This design was run with modified .lib files in place of the original ASAP7 PDK's. Gate delays, capacitances and power were changed (see the excerpt below), so these are not the results of the original ASAP7. The PDK's .lef, .gds and wire RC files are unchanged.

## config.mk

```make
export PLATFORM = asap7
export DESIGN_NAME = reflex_level_ctrl
export DESIGN_NICKNAME = d
export VERILOG_FILES = /design/src/rtl/reflex_pkg.sv /design/src/rtl/lfsr8.sv /design/src/rtl/reflex_level_ctrl.sv
export SDC_FILE = /design/constraint.sdc
export NUM_CORES = 1
export LEC_CHECK = 0
export ABC_AREA = 1
export BC_NLDM_LIB_FILES = /design/modified/asap7sc7p5t_AO_RVT_FF_nldm_211120.lib /design/modified/asap7sc7p5t_INVBUF_RVT_FF_nldm_220122.lib /design/modified/asap7sc7p5t_OA_RVT_FF_nldm_211120.lib /design/modified/asap7sc7p5t_SIMPLE_RVT_FF_nldm_211120.lib /design/modified/asap7sc7p5t_SEQ_RVT_FF_nldm_220123.lib
export BUFFER_PORTS_ARGS = -buffer_cell BUFx3_ASAP7_75t_R
export CAP_MARGIN = 40
export CORE_UTILIZATION = 40
export CORNER = BC
export CTS_CLUSTER_DIAMETER = 15
export DETAILED_ROUTE_END_ITERATION = 10
export PLACE_DENSITY_LB_ADDON = 0.15
export SYNTH_ARGS = -nofsm -noshare
export SYNTH_HDL_FRONTEND = slang
export SYNTH_SLANG_ARGS = --single-unit
```

## constraint.sdc

```tcl
# times in ps, capacitances in fF
create_clock -name clk -period 490 [get_ports clk]
set_input_delay 49 -clock clk [delete_from_list [all_inputs] [get_ports clk]]
set_output_delay 49 -clock clk [all_outputs]
set_load 1 [all_outputs]
```

## src/rtl/reflex_pkg.sv

```systemverilog
// Shared NinjaReflex types and constants: FSM state encoding, LFSR seed/taps,
// default timing windows and the registered status bundle.
package reflex_pkg;

  typedef enum logic [2:0] {
    ST_IDLE  = 3'd0,
    ST_WAIT  = 3'd1,
    ST_GO    = 3'd2,
    ST_CLEAR = 3'd3,
    ST_LOSE  = 3'd4,
    ST_WON   = 3'd5
  } state_e;

  localparam logic [7:0] LFSR_SEED = 8'hA5;
  // x^8+x^6+x^5+x^4+1 expressed as a mask over state bits [7:0]
  localparam logic [7:0] LFSR_TAPS = 8'hB8;

  localparam int unsigned DEF_BASE_WAIT = 500;
  localparam int unsigned DEF_WAIT_STEP = 100;
  localparam int unsigned DEF_WIN_L1    = 400;
  localparam int unsigned DEF_WIN_L2    = 250;
  localparam int unsigned DEF_WIN_L3    = 150;
  localparam int unsigned DEF_CNT_W     = 16;

  localparam int unsigned NUM_LEVELS = 3;
  localparam int unsigned LEVEL_W    = 2;

  typedef struct packed {
    logic       target;
    logic [2:0] lights;
    logic       fail;
    logic       win;
    logic       busy;
  } status_t;

  function automatic logic [7:0] lfsr_next(input logic [7:0] v);
    return {v[6:0], ^(v & LFSR_TAPS)};
  endfunction

endpackage

```

## src/rtl/lfsr8.sv

```systemverilog
// Free-running 8-bit Fibonacci LFSR; exposes the low OUT_W bits of its state.
module lfsr8
  import reflex_pkg::*;
#(
  parameter int unsigned OUT_W = 8
) (
  input  logic             clk,
  input  logic             rst,
  output logic [OUT_W-1:0] value_o
);

  logic [7:0] state_q;
  logic [7:0] state_d;

  always_comb begin
    state_d = lfsr_next(state_q);
  end

  always_ff @(posedge clk) begin
    if (rst) begin
      state_q <= LFSR_SEED;
    end else begin
      state_q <= state_d;
    end
  end

  assign value_o = state_q[OUT_W-1:0];

endmodule

```

## src/rtl/reflex_level_ctrl.sv

```systemverilog
// NinjaReflex round sequencer: random wait, stimulus, reaction window and
// three-level progression with cumulative level-cleared flags.
module reflex_level_ctrl
  import reflex_pkg::*;
#(
  parameter int unsigned BASE_WAIT = DEF_BASE_WAIT,
  parameter int unsigned WAIT_STEP = DEF_WAIT_STEP,
  parameter int unsigned WIN_L1    = DEF_WIN_L1,
  parameter int unsigned WIN_L2    = DEF_WIN_L2,
  parameter int unsigned WIN_L3    = DEF_WIN_L3,
  parameter int unsigned CNT_W     = DEF_CNT_W
) (
  input  logic clk,
  input  logic rst,
  input  logic tick,
  input  logic start,
  input  logic hit,
  output logic target,
  output logic light1,
  output logic light2,
  output logic light3,
  output logic fail,
  output logic win,
  output logic busy
);

  state_e             state_q, state_d;
  logic [LEVEL_W-1:0] level_q, level_d;
  logic [CNT_W-1:0]   cnt_q, cnt_d;
  logic [2:0]         lights_q, lights_d;
  status_t            out_q, out_d;

  logic [3:0]         rnd;
  logic [CNT_W-1:0]   wait_load;
  logic [CNT_W-1:0]   win_load;
  logic               cnt_expire;

  lfsr8 #(
    .OUT_W (4)
  ) u_lfsr (
    .clk     (clk),
    .rst     (rst),
    .value_o (rnd)
  );

  // A computed load of zero still costs one tick so the counter cannot wrap.
  function automatic logic [CNT_W-1:0] clamp_load(input logic [31:0] v);
    if (v == 32'd0) begin
      return CNT_W'(1);
    end
    return CNT_W'(v);
  endfunction

  always_comb begin
    wait_load = clamp_load(32'(BASE_WAIT) + 32'(rnd) * 32'(WAIT_STEP));
    case (level_q)
      2'd0:    win_load = clamp_load(32'(WIN_L1));
      2'd1:    win_load = clamp_load(32'(WIN_L2));
      default: win_load = clamp_load(32'(WIN_L3));
    endcase
    cnt_expire = (cnt_q <= CNT_W'(1));
  end

  // Next-state, level, counter and light-flag logic.
  always_comb begin
    state_d  = state_q;
    level_d  = level_q;
    cnt_d    = cnt_q;
    lights_d = lights_q;
    case (state_q)
      ST_IDLE, ST_LOSE, ST_WON: begin
        if (start) begin
          state_d  = ST_WAIT;
          level_d  = '0;
          lights_d = '0;
          cnt_d    = wait_load;
        end
      end
      ST_WAIT: begin
        if (hit) begin
          state_d = ST_LOSE;
        end else if (tick) begin
          if (cnt_expire) begin
            state_d = ST_GO;
            cnt_d   = win_load;
          end else begin
            cnt_d = cnt_q - CNT_W'(1);
          end
        end
      end
      ST_GO: begin
        if (hit) begin
          state_d = ST_CLEAR;
        end else if (tick) begin
          if (cnt_expire) begin
            state_d = ST_LOSE;
          end else begin
            cnt_d = cnt_q - CNT_W'(1);
          end
        end
      end
      ST_CLEAR: begin
        lights_d[level_q] = 1'b1;
        if (level_q == LEVEL_W'(NUM_LEVELS - 1)) begin
          state_d = ST_WON;
        end else begin
          state_d = ST_WAIT;
          level_d = level_q + LEVEL_W'(1);
          cnt_d   = wait_load;
        end
      end
      default: begin
        state_d  = ST_IDLE;
        level_d  = '0;
        lights_d = '0;
        cnt_d    = '0;
      end
    endcase
  end

  // Outputs decoded from the next state so they are registered alongside it.
  always_comb begin
    out_d        = '0;
    out_d.target = (state_d == ST_GO);
    out_d.lights = (state_d == ST_WON) ? 3'b111 : lights_d;
    out_d.fail   = (state_d == ST_LOSE);
    out_d.win    = (state_d == ST_WON);
    out_d.busy   = (state_d == ST_WAIT) || (state_d == ST_GO) || (state_d == ST_CLEAR);
  end

  always_ff @(posedge clk) begin
    if (rst) begin
      state_q  <= ST_IDLE;
      level_q  <= '0;
      cnt_q    <= '0;
      lights_q <= '0;
      out_q    <= '0;
    end else begin
      state_q  <= state_d;
      level_q  <= level_d;
      cnt_q    <= cnt_d;
      lights_q <= lights_d;
      out_q    <= out_d;
    end
  end

  assign target = out_q.target;
  assign light1 = out_q.lights[0];
  assign light2 = out_q.lights[1];
  assign light3 = out_q.lights[2];
  assign fail   = out_q.fail;
  assign win    = out_q.win;
  assign busy   = out_q.busy;

endmodule

```

## asap7_excerpts/config.mk

```make
# From asap7/config.mk (excerpt)
# The design's config.mk overrides what is set with ?=.
export DONT_USE_CELLS          = *x1p*_ASAP7* *xp*_ASAP7*
export DONT_USE_CELLS          += SDF* ICG*
export IO_PLACER_H             ?= M4
export IO_PLACER_V             ?= M5
export PLACE_DENSITY ?= 0.60
export MIN_ROUTING_LAYER       ?= M2
export MIN_CLK_ROUTING_LAYER   ?= M4
export MAX_ROUTING_LAYER       ?= M7
```

## asap7_excerpts/tech.lef

```lef
# From asap7/lef/asap7_tech_1x_201209.lef (excerpt)
LAYER M1
  TYPE ROUTING ;
  DIRECTION VERTICAL ;
  PITCH 0.036 ;
  WIDTH 0.018 ;
END M1
LAYER M2
  TYPE ROUTING ;
  DIRECTION HORIZONTAL ;
  WIDTH 0.018 ;
  PITCH 0.045 0.036 ;
END M2
LAYER M3
  TYPE ROUTING ;
  DIRECTION VERTICAL ;
  PITCH 0.036 ;
  WIDTH 0.018 ;
END M3
LAYER M4
  TYPE ROUTING ;
  DIRECTION HORIZONTAL ;
  PITCH 0.048 ;
  WIDTH 0.024 ;
END M4
LAYER M5
  TYPE ROUTING ;
  DIRECTION VERTICAL ;
  PITCH 0.048 ;
  WIDTH 0.024 ;
END M5
LAYER M6
  TYPE ROUTING ;
  DIRECTION HORIZONTAL ;
  PITCH 0.064 ;
  WIDTH 0.032 ;
END M6
LAYER M7
  TYPE ROUTING ;
  DIRECTION VERTICAL ;
  PITCH 0.064 ;
  WIDTH 0.032 ;
  TYPE ROUTING ;
  DIRECTION VERTICAL ;
END M7
# From asap7/lef/asap7sc7p5t_28_R_1x_220121a.lef (excerpt)
SITE asap7sc7p5t
  CLASS CORE ;
  SIZE 0.054 BY 0.270 ;
END asap7sc7p5t
```

## asap7_excerpts/setRC.tcl

```tcl
# From asap7/setRC.tcl (excerpt)
# Resistance in kohm and capacitance in fF, per um of wire. Final timing uses extracted values instead.
set_layer_rc -layer M2 -resistance 4.62311E-02 -capacitance 1.84542E-01
set_layer_rc -layer M3 -resistance 3.63251E-02 -capacitance 1.53955E-01
set_layer_rc -layer M4 -resistance 2.03083E-02 -capacitance 1.89434E-01
set_layer_rc -layer M5 -resistance 1.93005E-02 -capacitance 1.71593E-01
set_layer_rc -layer M6 -resistance 1.18619E-02 -capacitance 1.76146E-01
set_layer_rc -layer M7 -resistance 1.25311E-02 -capacitance 1.47030E-01
set_wire_rc -signal -resistance 3.23151E-02 -capacitance 1.73323E-01
set_wire_rc -clock -resistance 5.13971E-02 -capacitance 1.44549E-01
```

## asap7_excerpts/modified/cells.lib

```liberty
/* modified .lib: these are not the original PDK's values */
/* An excerpt, not the whole library; the values are the modified ones that the flow read. Cells:
   for some kinds of gate, the type with the most instances after synthesis of the first run. Some
   cells of the worst setup path after layout of the first run are included. Some of that path's
   arcs have their delay table, with only the index points near the path's slews and loads. Further
   tables are examples, with their first few index points only. Units and nominal conditions, the
   same in each file, are given once. Everything else is left out. */
/* /design/modified/asap7sc7p5t_AO_RVT_FF_nldm_211120.lib (modified) */
library (asap7sc7p5t_AO_RVT_FF_nldm_211120) {
  delay_model : table_lookup;
  capacitive_load_unit (1,ff);
  leakage_power_unit : "1pW";
  time_unit : "1ps";
  voltage_unit : "1V";
  nom_voltage : 0.77;
  lu_table_template (delay_template_7x7_x1) {
    variable_1 : input_net_transition;
    variable_2 : total_output_net_capacitance;
  }
  cell (AO21x1_ASAP7_75t_R) {
    area : 0.08748;
    leakage_power () {
      value : 74.6337;
    }
    pin (Y) {
      direction : output;
      function : "(A1 * A2) + (B)";
    }
    pin (A1) {
      direction : input;
      capacitance : 0.533207;
    }
    pin (A2) {
      direction : input;
      capacitance : 0.545389;
    }
    pin (B) {
      direction : input;
      capacitance : 0.545638;
    }
  }
  cell (AOI21x1_ASAP7_75t_R) {
    area : 0.11664;
    pin (Y) {
      direction : output;
      function : "(!A1 * !B) + (!A2 * !B)";
      timing () {
        related_pin : "A2";
        timing_sense : negative_unate;
        timing_type : combinational;
        cell_rise (delay_template_7x7_x1) {
          index_1 ("5, 10, 20");
          index_2 ("0.36, 0.72, 1.44");
          values ( \
            "7.41332, 8.48506, 10.5705", \
            "8.69742, 9.82852, 11.9423", \
            "10.5223, 11.8546, 14.2969" \
          );
        }
      }
    }
    pin (A1) {
      direction : input;
      capacitance : 1.06622;
    }
    pin (A2) {
      direction : input;
      capacitance : 0.937202;
    }
    pin (B) {
      direction : input;
      capacitance : 1.06779;
    }
  }
}
/* /design/modified/asap7sc7p5t_INVBUF_RVT_FF_nldm_220122.lib (modified) */
library (asap7sc7p5t_INVBUF_RVT_FF_nldm_211120) {
  lu_table_template (delay_template_7x7_x1) {
    variable_1 : input_net_transition;
    variable_2 : total_output_net_capacitance;
  }
  cell (BUFx2_ASAP7_75t_R) {
    area : 0.0729;
    leakage_power () {
      value : 86.1088;
    }
    pin (Y) {
      direction : output;
      function : "A";
      timing () {
        related_pin : "A";
        timing_sense : positive_unate;
        timing_type : combinational;
        cell_rise (delay_template_7x7_x1) {
          index_1 ("5, 10, 20");
          index_2 ("1.44, 2.88");
          values ( \
            "11.8064, 13.9341", \
            "13.225, 15.3473", \
            "15.7391, 17.8482" \
          );
        }
      }
    }
    pin (A) {
      direction : input;
      capacitance : 0.513567;
    }
  }
  cell (INVx1_ASAP7_75t_R) {
    area : 0.04374;
    leakage_power () {
      value : 17.6127;
    }
    pin (Y) {
      direction : output;
      function : "!A";
    }
    pin (A) {
      direction : input;
      capacitance : 0.765762;
    }
  }
  cell (INVx3_ASAP7_75t_R) {
    area : 0.0729;
    pin (Y) {
      direction : output;
      function : "!A";
      timing () {
        related_pin : "A";
        timing_sense : negative_unate;
        timing_type : combinational;
        cell_rise (delay_template_7x7_x1) {
          index_1 ("20, 40");
          index_2 ("1.44, 2.88, 5.76");
          values ( \
            "7.0783, 9.28131, 12.7644", \
            "9.38071, 12.4078, 17.0948" \
          );
        }
      }
    }
    pin (A) {
      direction : input;
      capacitance : 2.19458;
    }
  }
}
/* /design/modified/asap7sc7p5t_OA_RVT_FF_nldm_211120.lib (modified) */
library (asap7sc7p5t_OA_RVT_FF_nldm_211120) {
  lu_table_template (delay_template_7x7_x1) {
    variable_1 : input_net_transition;
    variable_2 : total_output_net_capacitance;
  }
  cell (OAI21x1_ASAP7_75t_R) {
    area : 0.11664;
    leakage_power () {
      value : 90.6589;
    }
    pin (Y) {
      direction : output;
      function : "(!A1 * !A2) + (!B)";
      timing () {
        related_pin : "A2";
        timing_sense : negative_unate;
        timing_type : combinational;
        cell_rise (delay_template_7x7_x1) {
          index_1 ("5, 10, 20");
          index_2 ("0.72, 1.44, 2.88, 5.76");
          values ( \
            "7.62249, 9.5004, 13.1941, 20.5259", \
            "8.79694, 10.7015, 14.4116, 21.754", \
            "10.6223, 12.7978, 16.8088, 24.1873" \
          );
        }
      }
    }
    pin (A1) {
      direction : input;
      capacitance : 0.991368;
    }
    pin (A2) {
      direction : input;
      capacitance : 0.863136;
    }
    pin (B) {
      direction : input;
      capacitance : 1.10311;
    }
  }
}
/* /design/modified/asap7sc7p5t_SIMPLE_RVT_FF_nldm_211120.lib (modified) */
library (asap7sc7p5t_SIMPLE_RVT_FF_nldm_250407) {
  lu_table_template (delay_template_7x7) {
    variable_1 : input_net_transition;
    variable_2 : total_output_net_capacitance;
  }
  power_lut_template (power_template_7x7) {
    variable_1 : input_transition_time;
    variable_2 : total_output_net_capacitance;
  }
  cell (AND2x2_ASAP7_75t_R) {
    area : 0.08748;
    cell_leakage_power : 51.1781;
    leakage_power () {
      value : 51.1781;
    }
    pin (Y) {
      direction : output;
      function : "(A * B)";
      timing () {
        related_pin : "A";
        timing_sense : positive_unate;
        timing_type : combinational;
        cell_rise (delay_template_7x7) {
          index_1 ("5, 10");
          index_2 ("1.44, 2.88");
          values ( \
            "23.3091, 27.3003", \
            "24.8649, 28.8523" \
          );
        }
      }
    }
    pin (A) {
      direction : input;
      capacitance : 0.480698;
    }
    pin (B) {
      direction : input;
      capacitance : 0.490459;
    }
  }
  cell (NAND2x1_ASAP7_75t_R) {
    area : 0.08748;
    cell_leakage_power : 68.6414;
    leakage_power () {
      value : 68.6414;
    }
    pin (Y) {
      direction : output;
      function : "(!A) + (!B)";
      timing () {
        related_pin : "B";
        timing_sense : negative_unate;
        timing_type : combinational;
        cell_fall (delay_template_7x7) {
          index_1 ("10, 20");
          index_2 ("0.72, 1.44, 2.88");
          values ( \
            "6.33889, 8.20779, 11.2877", \
            "7.677, 10.1578, 14.1003" \
          );
        }
      }
      internal_power () {
        related_pin : "B";
        rise_power (power_template_7x7) {
          index_1 ("5, 10");
          index_2 ("0.72, 1.44, 2.88");
          values ( \
            "0.194244, 0.212372, 0.228958", \
            "0.177162, 0.19289, 0.211183" \
          );
        }
      }
    }
    pin (A) {
      direction : input;
      capacitance : 1.10056;
    }
    pin (B) {
      direction : input;
      capacitance : 1.10216;
    }
  }
  cell (NAND2x2_ASAP7_75t_R) {
    area : 0.1458;
    pin (Y) {
      direction : output;
      function : "(!A) + (!B)";
      timing () {
        related_pin : "B";
        timing_sense : negative_unate;
        timing_type : combinational;
        cell_fall (delay_template_7x7) {
          index_1 ("5, 10, 20");
          index_2 ("1.44, 2.88");
          values ( \
            "5.29978, 6.87559", \
            "6.46353, 8.3515", \
            "7.81715, 10.31" \
          );
        }
      }
    }
    pin (A) {
      direction : input;
      capacitance : 2.14107;
    }
    pin (B) {
      direction : input;
      capacitance : 2.2662;
    }
  }
  cell (NOR2x1_ASAP7_75t_R) {
    area : 0.08748;
    cell_leakage_power : 44.4967;
    leakage_power () {
      value : 44.4967;
    }
    pin (Y) {
      direction : output;
      function : "(!A * !B)";
      internal_power () {
        related_pin : "B";
        rise_power (power_template_7x7) {
          index_1 ("5, 10, 20");
          index_2 ("0.72, 1.44");
          values ( \
            "0.676021, 0.691644", \
            "0.658651, 0.671608", \
            "0.655582, 0.662156" \
          );
        }
      }
    }
    pin (A) {
      direction : input;
      capacitance : 1.02407;
    }
    pin (B) {
      direction : input;
      capacitance : 1.03794;
    }
  }
  cell (NOR2x2_ASAP7_75t_R) {
    area : 0.1458;
    pin (Y) {
      direction : output;
      function : "(!A * !B)";
      timing () {
        related_pin : "B";
        timing_sense : negative_unate;
        timing_type : combinational;
        cell_fall (delay_template_7x7) {
          index_1 ("5, 10, 20, 40, 80, 160");
          index_2 ("2.88, 5.76, 11.52");
          values ( \
            "7.63093, 11.0807, 17.7984", \
            "9.09486, 12.5847, 19.3496", \
            "11.4375, 15.5893, 22.4522", \
            "14.5036, 19.9316, 28.4364", \
            "18.6051, 25.7628, 36.9844", \
            "24.0886, 33.4037, 48.2791" \
          );
        }
      }
    }
    pin (A) {
      direction : input;
      capacitance : 1.98181;
    }
    pin (B) {
      direction : input;
      capacitance : 2.09299;
    }
  }
  cell (OR4x1_ASAP7_75t_R) {
    area : 0.10206;
    cell_leakage_power : 56.6808;
    leakage_power () {
      value : 56.6808;
    }
    pin (Y) {
      direction : output;
      function : "(A) + (B) + (C) + (D)";
      timing () {
        related_pin : "A";
        timing_sense : positive_unate;
        timing_type : combinational;
        cell_rise (delay_template_7x7) {
          index_1 ("5, 10");
          index_2 ("0.72, 1.44");
          values ( \
            "12.4857, 15.0636", \
            "14.2697, 16.8507" \
          );
        }
      }
    }
    pin (A) {
      direction : input;
      capacitance : 0.637222;
    }
    pin (B) {
      direction : input;
      capacitance : 0.595236;
    }
    pin (C) {
      direction : input;
      capacitance : 0.593964;
    }
    pin (D) {
      direction : input;
      capacitance : 0.61153;
    }
  }
  cell (XOR2x2_ASAP7_75t_R) {
    area : 0.16038;
    cell_leakage_power : 135.639;
    leakage_power () {
      value : 135.639;
    }
    pin (Y) {
      direction : output;
      function : "(A * !B) + (!A * B)";
      timing () {
        related_pin : "A";
        timing_sense : non_unate;
        timing_type : combinational;
        cell_rise (delay_template_7x7) {
          index_1 ("5, 10");
          index_2 ("1.44, 2.88, 5.76");
          values ( \
            "30.9816, 34.449, 40.3515", \
            "32.9496, 36.4225, 42.3238" \
          );
        }
      }
    }
    pin (A) {
      direction : input;
      capacitance : 1.10537;
    }
    pin (B) {
      direction : input;
      capacitance : 1.20073;
    }
  }
}
/* /design/modified/asap7sc7p5t_SEQ_RVT_FF_nldm_220123.lib (modified) */
library (asap7sc7p5t_SEQ_RVT_FF_nldm_220123) {
  lu_table_template (delay_template_7x7) {
    variable_1 : input_net_transition;
    variable_2 : total_output_net_capacitance;
  }
  power_lut_template (passive_power_template_7x1) {
    variable_1 : input_transition_time;
  }
  cell (DFFHQNx1_ASAP7_75t_R) {
    area : 0.2916;
    leakage_power () {
      value : 120.558;
    }
    pin (QN) {
      direction : output;
      function : "IQN";
      timing () {
        related_pin : "CLK";
        timing_sense : non_unate;
        timing_type : rising_edge;
        cell_fall (delay_template_7x7) {
          index_1 ("20, 40");
          index_2 ("5.76, 11.52");
          values ( \
            "47.0134, 59.7356", \
            "50.3844, 63.0976" \
          );
        }
      }
    }
    pin (CLK) {
      direction : input;
      capacitance : 0.53245;
      internal_power () {
        when : "(!D * !QN)";
        fall_power (passive_power_template_7x1) {
          index_1 ("5, 10, 20");
          values ( \
            "0.642345, 0.63716, 0.632546" \
          );
        }
      }
    }
    pin (D) {
      direction : input;
      capacitance : 0.633777;
    }
    ff (IQN,IQNN) {
      clocked_on : "CLK";
      next_state : "!D";
    }
  }
}
```

Results with the modified .lib:
[Cells and area after synthesis of the first run, for the excerpt's cell types]
Cells by type
  NAND2x1: count 47, area of all instances 4.112 µm²
  INVx1: count 46, area of all instances 2.012 µm²
  DFFHQNx1: count 39, area of all instances 11.372 µm²
  NOR2x1: count 37, area of all instances 3.237 µm²
  AO21x1: count 28, area of all instances 2.449 µm²
  AOI21x1: count 26, area of all instances 3.033 µm²
  OAI21x1: count 14, area of all instances 1.633 µm²
  NOR2x2: count 11, area of all instances 1.604 µm²
  NAND2x2: count 9, area of all instances 1.312 µm²
  BUFx2: count 8, area of all instances 0.583 µm²
  XOR2x2: count 4, area of all instances 0.642 µm²
  AND2x2: count 4, area of all instances 0.350 µm²
  INVx3: count 3, area of all instances 0.219 µm²
  OR4x1: count 2, area of all instances 0.204 µm²
  types not in the excerpt (15): count 35, area of all instances 4.214 µm²
  all cells: count 313, area of all instances 36.975 µm²

[Slew, load and delay along the final worst setup path of the first run]
Loads are pin plus wire capacitance. Wire resistance can move a delay away from a plain table lookup.
Start of the path
  path kind: reg2reg
  launch clock arrival: 35.8 ps
Arc by arc
  DFFHQNx1: pins CLK to QN, transitions rise to fall, input wire delay 0.0 ps, slew at the input 26.8 ps, fanout 5, load 6.08 fF, arc delay 48.7 ps, arrival at the output 84.5 ps
  INVx3: pins A to Y, transitions fall to rise, input wire delay 0.4 ps, slew at the input 35.2 ps, fanout 3, load 4.12 fF, arc delay 13.4 ps, arrival at the output 98.3 ps
  NAND2x2: pins B to Y, transitions rise to fall, input wire delay 0.3 ps, slew at the input 17.0 ps, fanout 1, load 2.15 fF, arc delay 8.5 ps, arrival at the output 107.1 ps
  NOR2x2: pins B to Y, transitions fall to rise, input wire delay 0.2 ps, slew at the input 11.5 ps, fanout 5, load 7.22 fF, arc delay 15.2 ps, arrival at the output 122.5 ps
  NOR2x2: pins A to Y, transitions rise to fall, input wire delay 0.9 ps, slew at the input 25.9 ps, fanout 4, load 4.21 fF, arc delay 15.8 ps, arrival at the output 139.2 ps
  OAI21x1: pins A2 to Y, transitions fall to rise, input wire delay 0.3 ps, slew at the input 18.6 ps, fanout 1, load 2.13 fF, arc delay 14.4 ps, arrival at the output 153.8 ps
  NOR2x2: pins B to Y, transitions rise to fall, input wire delay 0.2 ps, slew at the input 19.3 ps, fanout 4, load 4.57 fF, arc delay 13.5 ps, arrival at the output 167.4 ps
  NAND2x2: pins B to Y, transitions fall to rise, input wire delay 0.4 ps, slew at the input 19.9 ps, fanout 14, load 17.53 fF, arc delay 32.5 ps, arrival at the output 200.3 ps
  NOR2x2: pins B to Y, transitions rise to fall, input wire delay 3.0 ps, slew at the input 63.8 ps, fanout 5, load 6.28 fF, arc delay 24.0 ps, arrival at the output 227.3 ps
  INVx2: pins A to Y, transitions fall to rise, input wire delay 0.6 ps, slew at the input 30.4 ps, fanout 3, load 3.41 fF, arc delay 13.8 ps, arrival at the output 241.8 ps
  NAND2x1: pins B to Y, transitions rise to fall, input wire delay 0.2 ps, slew at the input 17.3 ps, fanout 1, load 1.09 fF, arc delay 8.5 ps, arrival at the output 250.4 ps
  AOI21x1: pins A2 to Y, transitions fall to rise, input wire delay 0.1 ps, slew at the input 10.7 ps, fanout 1, load 0.71 fF, arc delay 9.9 ps, arrival at the output 260.5 ps
At the end point
  arrival: 260.5 ps
  data required time: 517.2 ps
  slack: 256.7 ps

Results with the modified .lib:
==> results.json, run 1 <==
{
  "final-max-slew-violation-count": 0,
  "synth_most_common_cell": "NAND2x1",
  "setup_tns_ps": 0,
  "clk_latency_ps": 37,
  "drt_first_iter_violations": 45,
  "final_layout_size_suffix_gt1_frac": 0.2150,
  "synth_top_area_share": 0.3076,
  "slew_headroom": 0.8006,
  "cts_root_buffer": "BUFx2",
  "synth_cells": 313,
  "drc": 0,
  "cts.clk_slew.worst_paths_ps": 28,
  "clock-sinks": 39,
  "tightest_slew_ps": 63.80,
  "ys_types": 29,
  "mappedNetlistNets": 318,
  "timing.fmax_ghz": 4.287,
  "clock_path_buffers": 2,
  "post_drt_wl_per_cell_um": 1.537,
  "dp.final_hpwl_um": 479.1,
  "holdCritPathClass": "flop to flop",
  "vias": 2230,
  "die_area_um2": 134.9,
  "wl_um": 601,
  "ios": 12,
  "worst-path-max-fanout": 14,
  "synth-seq-cells": 39,
  "antennaDiodeCount": 0,
  "yosysSeqAreaShare": 0.3076,
  "avgSynthCellArea_um2": 0.1181,
  "fillers": 470,
  "status": "finished clean",
  "syn_to_final_growth_pct": 7.216,
  "crit_path_start_kind": "flop",
  "htree_levels": 2,
  "post_drt_via_cell_ratio": 5.703,
  "final_hold_viol_count": 0,
  "synth_commonest_cells": "NAND2x1 (47), INVx1 (46), DFFHQNx1 (39)",
  "peakVddDrop_uv": 2351,
  "yosys_warnings": 1,
  "overflow": 0,
  "fp.coreArea_um2": 90.32,
  "nNetsFinal": 325,
  "grt_pass1_vias": 2214,
  "critPathCaptureType": "flop",
  "rows": 35,
  "design_area_um2": 39.64,
  "postCtsSetupRepairBufs": 0,
  "p_per_area_nw_per_um2": 8844,
  "cts-hold-fix-buffers": 0,
  "die_w_um": 11.61,
  "post_cts_resized": 0,
  "place_area_um2": 38.99,
  "async_flop_share": 0,
  "critPathRequiredTime_ps": 517,
  "die_y_um": 11.61,
  "antenna_left": 0,
  "routabilityCongestion": 0.5231,
  "grt_pass1_wl_um": 998,
  "portBuffers": 11,
  "ys.flop_type": "DFFHQNx1",
  "power.leakage_nw": 20.38,
  "period_needed_ps": 233.3,
  "grt_max_degree": 23,
  "synth_area_leaders": "DFFHQNx1 (31%), NAND2x1 (11%), NOR2x1 (8.8%)",
  "max_cap_violations": 0,
  "synth_largest_area_cell": "DFFHQNx1",
  "finalClockSkew_ps": 3.927,
  "rsz0062_at_grt": "false",
  "initial_utilization": 0.4094,
  "period_share": 0.4761,
  "syn_area_um2": 36.98,
  "power.total_mw": 0.3506,
  "arrival_ps": 261,
  "setup.worst_path.class": "flop to flop",
  "final-setup-viol-count": 0,
  "first_pass_iters": 2,
  "cts_tree": "done",
  "grt_usage": 0.05655,
  "cts_buffers": 5
}
-- layout make-up --
class / instances / area (um^2) / area share
clock inverters: 2 / 0.1750 / 0.004413
multi-input cells: 210 / 22.07 / 0.5568
well taps: 70 / 2.041 / 0.05149
inverters: 53 / 2.537 / 0.06399
flip-flops and latches: 39 / 11.37 / 0.2869
clock buffers: 6 / 0.4811 / 0.01214
repair buffers: 11 / 0.9623 / 0.02427
-- through the flow --
stage / util / instances / setup slack, ps / hold slack (ps)
final: 0.4389 / 391 / 256.7 / 28.44
after CTS: 0.4389 / 391 / 258.5 / 28.55
after global routing: 0.4389 / 391 / 245.6 / 29.83
after global placement: 0.4316 / 383 / 259.6 / 27.53
after detailed placement: 0.4316 / 383 / 260.9 / 27.46
after floorplan: - / 313 / 285.4 / 27.06
-- cells by family (layout without fill, tap and decap cells) --
group | after synthesis | after routing | synth area share
and+or+nand+nor | 119 | 119 | 0.3233
buffers and inverters | 64 | 72 | 0.09543
AOI/OAI and AO/OA | 85 | 85 | 0.2476
xor gates and xnor gates | 6 | 6 | 0.02603
DFF | 39 | 39 | 0.3076
-- sequential cells by signal (all words and copies together), names as in the netlist --
register / count
win: 1
level_q: 2
light2: 1
light1: 1
target: 1
fail: 1
lights_q: 3
busy: 1
state_q: 3
light3: 1
u_lfsr.state_q: 8
cnt_q: 16
-- report_power, final --
part / internal, mW / switching (mW) / leakage (nW)
Clock: 0.0277 / 0.0452 / 0.372
Sequential: 0.118 / 0.0150 / 5.01
Combinational: 0.0595 / 0.0849 / 15.0
-- layout by cell type, fill, tap and decap left out, types with 11 or more instances in the layout --
cell,netlist,routed
NAND2x1,47,47
BUFx3,0,11
AOI21x1,26,26
AO21x1,28,28
OAI21x1,14,14
NOR2x1,37,37
INVx1,46,46
DFFHQNx1,39,39
NOR2x2,11,11
-- layer usage --
layer | routed length, um | vias to the layer above | part of all wire | global-route usage
M2 | 282 | 1183 | 0.47 | 0.1373
M6 | 0 | 0 | 0 | 0
M7 | 0 | - | 0 | 0
M5 | 13 | 0 | 0.022 | 0.01163
M1 | - | 991 | - | -
M4 | 22 | 16 | 0.037 | 0.01626
M3 | 283 | 40 | 0.47 | 0.1098
-- worst paths after layout --
kind,depth (start not counted),startpoint,slack [ps],end
min,1,u_lfsr.state_q[6],28,u_lfsr.state_q[7]
min reg2reg,1,u_lfsr.state_q[6],28,u_lfsr.state_q[7]
max reg2reg,11,state_q[0],257,cnt_q[13]
max,11,state_q[0],257,cnt_q[13]
-- critical path: stages (launching register included) --
cell and delay [ps]:
DFFHQNx1 49, INVx3 13, NAND2x2 8, NOR2x2 15
NOR2x2 16, OAI21x1 14, NOR2x2 13, NAND2x2 33
NOR2x2 24, INVx2 14, NAND2x1 8, AOI21x1 10
Power figures use the tool's default switching activity.
==> inputs of run 2 (changes only) <==
ABC_AREA = 0   (was 1)
clock period = 200 ps   (was 490 ps; I/O delays follow)
Results with the modified .lib:
==> run 2 against run 1 <==
Effect of this change: the flow now finishes with violations (negative setup slack); clock skew down 0.82 ps; clock power up 130%; sequential cell count unchanged; global-route usage up 0.73 points; critical path type unchanged; critical endpoint is now target; largest cell class unchanged; largest power group unchanged.
==> results.json, run 2 <==
{
  "stdcell_count": 387,
  "avgSynthCellArea_um2": 0.1323,
  "synth-seq-cells": 39,
  "slew_headroom": 0.7775,
  "grt_usage": 0.06387,
  "final-max-slew-violation-count": 0,
  "peakVddDrop_uv": 4616,
  "post_drt_via_cell_ratio": 6.214,
  "synth_most_common_cell": "DFFHQNx1",
  "clock-sinks": 39,
  "place_ws_ps": -45.26,
  "syn_to_final_growth_pct": 27.01,
  "reg_top3": "cnt_q: 16 flops, u_lfsr.state_q: 8 flops",
  "cts_root_buffer": "BUFx2",
  "critPathRequiredTime_ps": 229,
  "arrival_ps": 273,
  "overflow": 0,
  "ys_types": 36,
  "final_hold_viol_count": 0,
  "ios": 12,
  "synth_area_leaders": "DFFHQNx1 (34%), AOI21x1 (4.8%), AO21x1 (4.7%)",
  "ys.flop_type": "DFFHQNx1",
  "final-setup-viol-count": 25,
  "crit_path_start_kind": "flop",
  "syn_area_um2": 33.74,
  "setup.worst_path.class": "flop to flop",
  "grt_pass1_wl_mm": 1.045,
  "grtUsagem3": 0.1257,
  "critPathCaptureType": "flop",
  "mappedNetlistNets": 260,
  "r2r-start": "cnt_q[6]",
  "antennaDiodeCount": 0,
  "reg2reg_to": "target",
  "final_layout_size_suffix_gt1_frac": 0.4953,
  "power.total_mw": 0.9169,
  "grt_max_degree": 20,
  "yosysSeqAreaShare": 0.3371,
  "crit_path_start": "cnt_q[6]",
  "synth_cells": 255,
  "cts_tree": "done",
  "min_to": "cnt_q[4]",
  "nNetsFinal": 325,
  "power.leakage_nw": 25.25,
  "rows": 33,
  "grtUsagem4": 0.01623,
  "dp.final_hpwl_um": 475.7,
  "drc": 0,
  "clock_path_buffers": 2,
  "max_cap_violations": 0,
  "reg2reg_setup_slack_ps": -44,
  "period_share": 1.218,
  "drt_first_iter_violations": 67,
  "largest_reg_flops": 16,
  "yosys_warnings": 1,
  "r2r_cells": 6,
  "grt_pass1_vias": 2266,
  "whs_ps": 14.94,
  "period_needed_ps": 243.7,
  "wl_um": 621,
  "timing.fmax_ghz": 4.104,
  "largest_register": "cnt_q",
  "cts-hold-fix-buffers": 0,
  "cts.clk_slew.worst_paths_ps": 26,
  "dpl.cell_count": 370,
  "holdPathStages": 3,
  "synth_top_area_share": 0.3371,
  "p_per_area_nw_per_um2": 21400,
  "hp-start": "rst",
  "first_pass_iters": 4,
  "async_flop_share": 0,
  "die_w_um": 11.18,
  "fillers": 411,
  "fp.coreArea_um2": 81.31,
  "holdCritPathClass": "input pin to flop",
  "use_m2": 0.1532,
  "synth_commonest_cells": "DFFHQNx1 (39), INVx1 (21), AO21x1 (18)",
  "die_y_um": 11.18,
  "violations": "negative setup slack",
  "htree_levels": 2,
  "worst-path-max-fanout": 7,
  "synth_largest_area_cell": "DFFHQNx1",
  "fin_util": 0.5270,
  "initial_utilization": 0.4149,
  "antenna_left": 0,
  "finalClockSkew_ps": 3.109,
  "layout_common_cells": "BUFx3 (69), DFFHQNx1 (39), INVx1 (21)",
  "status": "finished with violations",
  "vias": 2405,
  "mostFrequentLayoutCell": "BUFx3",
  "grt-busiest-layer": "M2",
  "die_area_um2": 125.1,
  "tightest_slew_ps": 71.20,
  "post_drt_wl_per_cell_um": 1.605,
  "portBuffers": 11,
  "setup_ws_ps": -43.68,
  "clk_latency_ps": 36,
  "cts_buffers": 5,
  "rsz0062_at_grt": "true",
  "routabilityCongestion": 0.5449
}
## run 2: timing repair
action / in CTS / in global routing
pin swaps: 15 / 12
gates resized for setup: 9 / 5
setup endpoints to repair: 26 / 26
setup buffers: 5 / 3
cloned: 1 / 0
## run 2: area by class of cell
type                            instances  area, um^2  share of cell area
Multi-Input combinational cell        175       20.73              0.4838
Sequential cell                        39       11.37              0.2654
Timing Repair Buffer                   78       7.290              0.1701
Tap cell                               66       1.925             0.04491
Inverter                               21      0.9185             0.02144
Clock buffer                            6      0.4811             0.01123
Clock inverter                          2      0.1312            0.003062
## run 2: kinds of logic after synthesis
family          synth area share
xor+xnor                 0.07649
compound gates            0.2589
buf+inv                  0.07865
simple gates              0.2411
fa+ha+maj               0.007779
flops                     0.3371
## run 2: worst max path at each step
stage | endpoint | cells past startpoint
6_report | target | 6
5_1_grt | target | 6
4_1_cts | cnt_q[15] | 6
3_5_place_dp | target | 6
3_3_place_gp | target | 6
2_1_floorplan | cnt_q[13] | 7
## run 2: report_power, final
group / leakage (nW) / internal (mW) / switching [mW]
clock: 0.345 / 0.0644 / 0.103
combinational: 19.9 / 0.275 / 0.167
sequential: 5.01 / 0.290 / 0.0170
total: 25.2 / 0.630 / 0.287
## run 2: per-stage QoR
stage / TNS [ps] / area (um^2)
final: -799.1 / 42.85
after floorplan: -950.1 / 34.20
after detailed placement: -834.3 / 40.66
after CTS: -789.5 / 42.30
after global routing: -983.7 / 42.85
after global placement: -787.0 / 40.66
## run 2: routing by layer
metal  routed length, um  share of wire
M7                     0              0
M3                   304           0.49
M4                    31          0.050
M2                   271           0.44
M6                     0              0
M5                    13          0.021
## run 2: worst max-delay path, stage by stage, from the launching register on
cell and delay, ps:
DFFHQNx1 36, AND4x2 48, AND4x1 47, BUFx3 21
AND5x2 38, OA211x2 23, AND2x4 22
==> inputs of run 3 (changes only) <==
CORE_MARGIN = 2.5   (was unset)
GPL_TIMING_DRIVEN = 0   (was unset)
SETUP_SLACK_MARGIN = 30.0   (was unset)
Results with the modified .lib:
==> run 3 against run 2 <==
Effect of this change: the run still ends with negative setup slack unresolved; hold slack lost 3.1 ps; clock skew grew 0.13 ps; wire length grew 8.9%; non-clock buffer count shrank 5; largest cell class unchanged.
==> results.json, run 3 (synthesis gave the netlist of run 2 again) <==
{
  "grtUsagem4": 0.01418,
  "fillers": 417,
  "final_layout_size_suffix_gt1_frac": 0.4984,
  "worst-path-max-fanout": 4,
  "seq_power_share": 0.318,
  "initial_utilization": 0.4149,
  "grt_usage": 0.03977,
  "whs_ps": 11.81,
  "first_pass_iters": 3,
  "dp.final_hpwl_um": 457.5,
  "slew_headroom": 0.7883,
  "fin_util": 0.5300,
  "rows": 33,
  "final-setup-viol-count": 26,
  "final_hold_viol_count": 0,
  "reg_top3": "cnt_q: 16 flops, u_lfsr.state_q: 8 flops",
  "grt-busiest-layer": "M2",
  "setup_tns_ps": -1125,
  "finalClockSkew_ps": 3.236,
  "comb_power_share": 0.489,
  "period_needed_ps": 258.2,
  "drt_first_iter_violations": 37,
  "cts_root_buffer": "BUFx2",
  "nNetsFinal": 319,
  "overflow": 0,
  "cts-hold-fix-buffers": 0,
  "ios": 12,
  "max_cap_violations": 0,
  "critPathRequiredTime_ps": 229,
  "htree_levels": 2,
  "mostFrequentLayoutCell": "BUFx3",
  "setup_ws_ps": -58.23,
  "grt_max_degree": 12,
  "cts_tree": "done",
  "grt_pass1_vias": 2173,
  "period_share": 1.291,
  "grtUsagem3": 0.07785,
  "cts.clk_slew.worst_paths_ps": 25,
  "final-max-slew-violation-count": 0,
  "drc": 0,
  "stdcell_count": 381,
  "power.share.switching": 0.3006,
  "use_m2": 0.09156,
  "antenna_left": 0,
  "peakVddDrop_uv": 5360,
  "syn_to_final_growth_pct": 27.74,
  "die_y_um": 14.18,
  "clk_latency_ps": 36,
  "grt_pass1_wl_mm": 1.044,
  "dpl.cell_count": 332,
  "p_per_area_nw_per_um2": 22460,
  "vias": 2413,
  "clock_path_buffers": 2,
  "arrival_ps": 287,
  "portBuffers": 11,
  "layout_common_cells": "BUFx3 (49), DFFHQNx1 (36), INVx1 (21)",
  "wl_um": 676,
  "p_switching_mw": 0.2910,
  "power.leakage_nw": 24.92,
  "rsz0062_at_grt": "true",
  "die_area_um2": 201.2,
  "routabilityCongestion": 0.5315,
  "critPathCaptureType": "flop",
  "pwr-share-clk": 0.193,
  "post_drt_via_cell_ratio": 6.333,
  "cts_buffers": 5,
  "post_drt_wl_per_cell_um": 1.774,
  "clock-sinks": 39,
  "antennaDiodeCount": 0,
  "crit_path_start_kind": "flop",
  "holdCritPathClass": "input pin to flop",
  "setup.worst_path.class": "flop to flop",
  "largest_reg_flops": 16,
  "die_w_um": 14.18,
  "tightest_slew_ps": 67.73,
  "largest_register": "cnt_q",
  "violations": "negative setup slack",
  "timing.fmax_ghz": 3.872,
  "fp.coreArea_um2": 81.31,
  "status": "finished with violations",
  "place_ws_ps": -75.56,
  "intPower_mw": 0.6770
}
run 3: changes by cell type in the layout (fill, tap and decap cells not counted), moves of 2 or more:
cell      before  now
AND2x2        12   10
AND3x2         2    0
AND3x4         3    5
BUFx2          5   15
BUFx3         69   49
BUFx6f         7   13
DFFHQNx1      39   36
DFFHQNx2       0    3
run 3: layer usage:
layer,routed length [um],vias to the layer above
M7,0,-
M6,0,0
M5,21,0
M4,42,19
M3,332,82
M2,279,1315
M1,-,997
run 3: layout make-up:
class,count,area [um^2],area share
buffer,21,1.983,0.04601
clock buffer,8,0.6998,0.01624
inverter,21,0.9185,0.02131
multi-input combinational,174,20.97,0.4865
sequential,39,11.42,0.2649
tap,66,1.925,0.04465
timing repair buffer,52,5.190,0.1204
run 3: what timing repair did:
action	in CTS	in global routing
setup endpoints to repair	26	30
pin swaps	22	16
resized for setup	24	9
gates cloned	1	0
setup buffers	27	13
run 3: power groups by stage:
stage / combinational, mW / sequential [mW] / clock, mW
final: 0.473 / 0.308 / 0.187
after global routing: 0.488 / 0.309 / 0.199
after CTS: 0.428 / 0.308 / 0.189
after detailed placement: 0.327 / 0.324 / 0
after global placement: 0.327 / 0.324 / 0
after floorplan: 0.295 / 0.321 / 0
run 3: per-stage QoR:
step           cell area, um^2  power (mW)
2_1_floorplan            34.20      0.6156
3_3_place_gp             37.09      0.6513
3_5_place_dp             37.09      0.6513
4_1_cts                  41.61      0.9247
5_1_grt                  43.10      0.9962
6_report                 43.10      0.9681
run 3: worst paths after layout:
check | from | to | slack (ps) | depth (start not counted)
hold / removal | rst | state_q[2] | 12 | 4
hold reg to reg | u_lfsr.state_q[6] | u_lfsr.state_q[7] | 28 | 1
setup / recovery | cnt_q[7] | cnt_q[15] | -58 | 6
setup reg to reg | cnt_q[7] | cnt_q[15] | -58 | 6
run 3: worst max-delay path, stage by stage (launching register included):
cell and delay [ps]:
DFFHQNx1 37, AND4x2 51, AND3x4 37, AND2x4 25
AND5x2 51, XNOR2x1 24, AND2x4 26
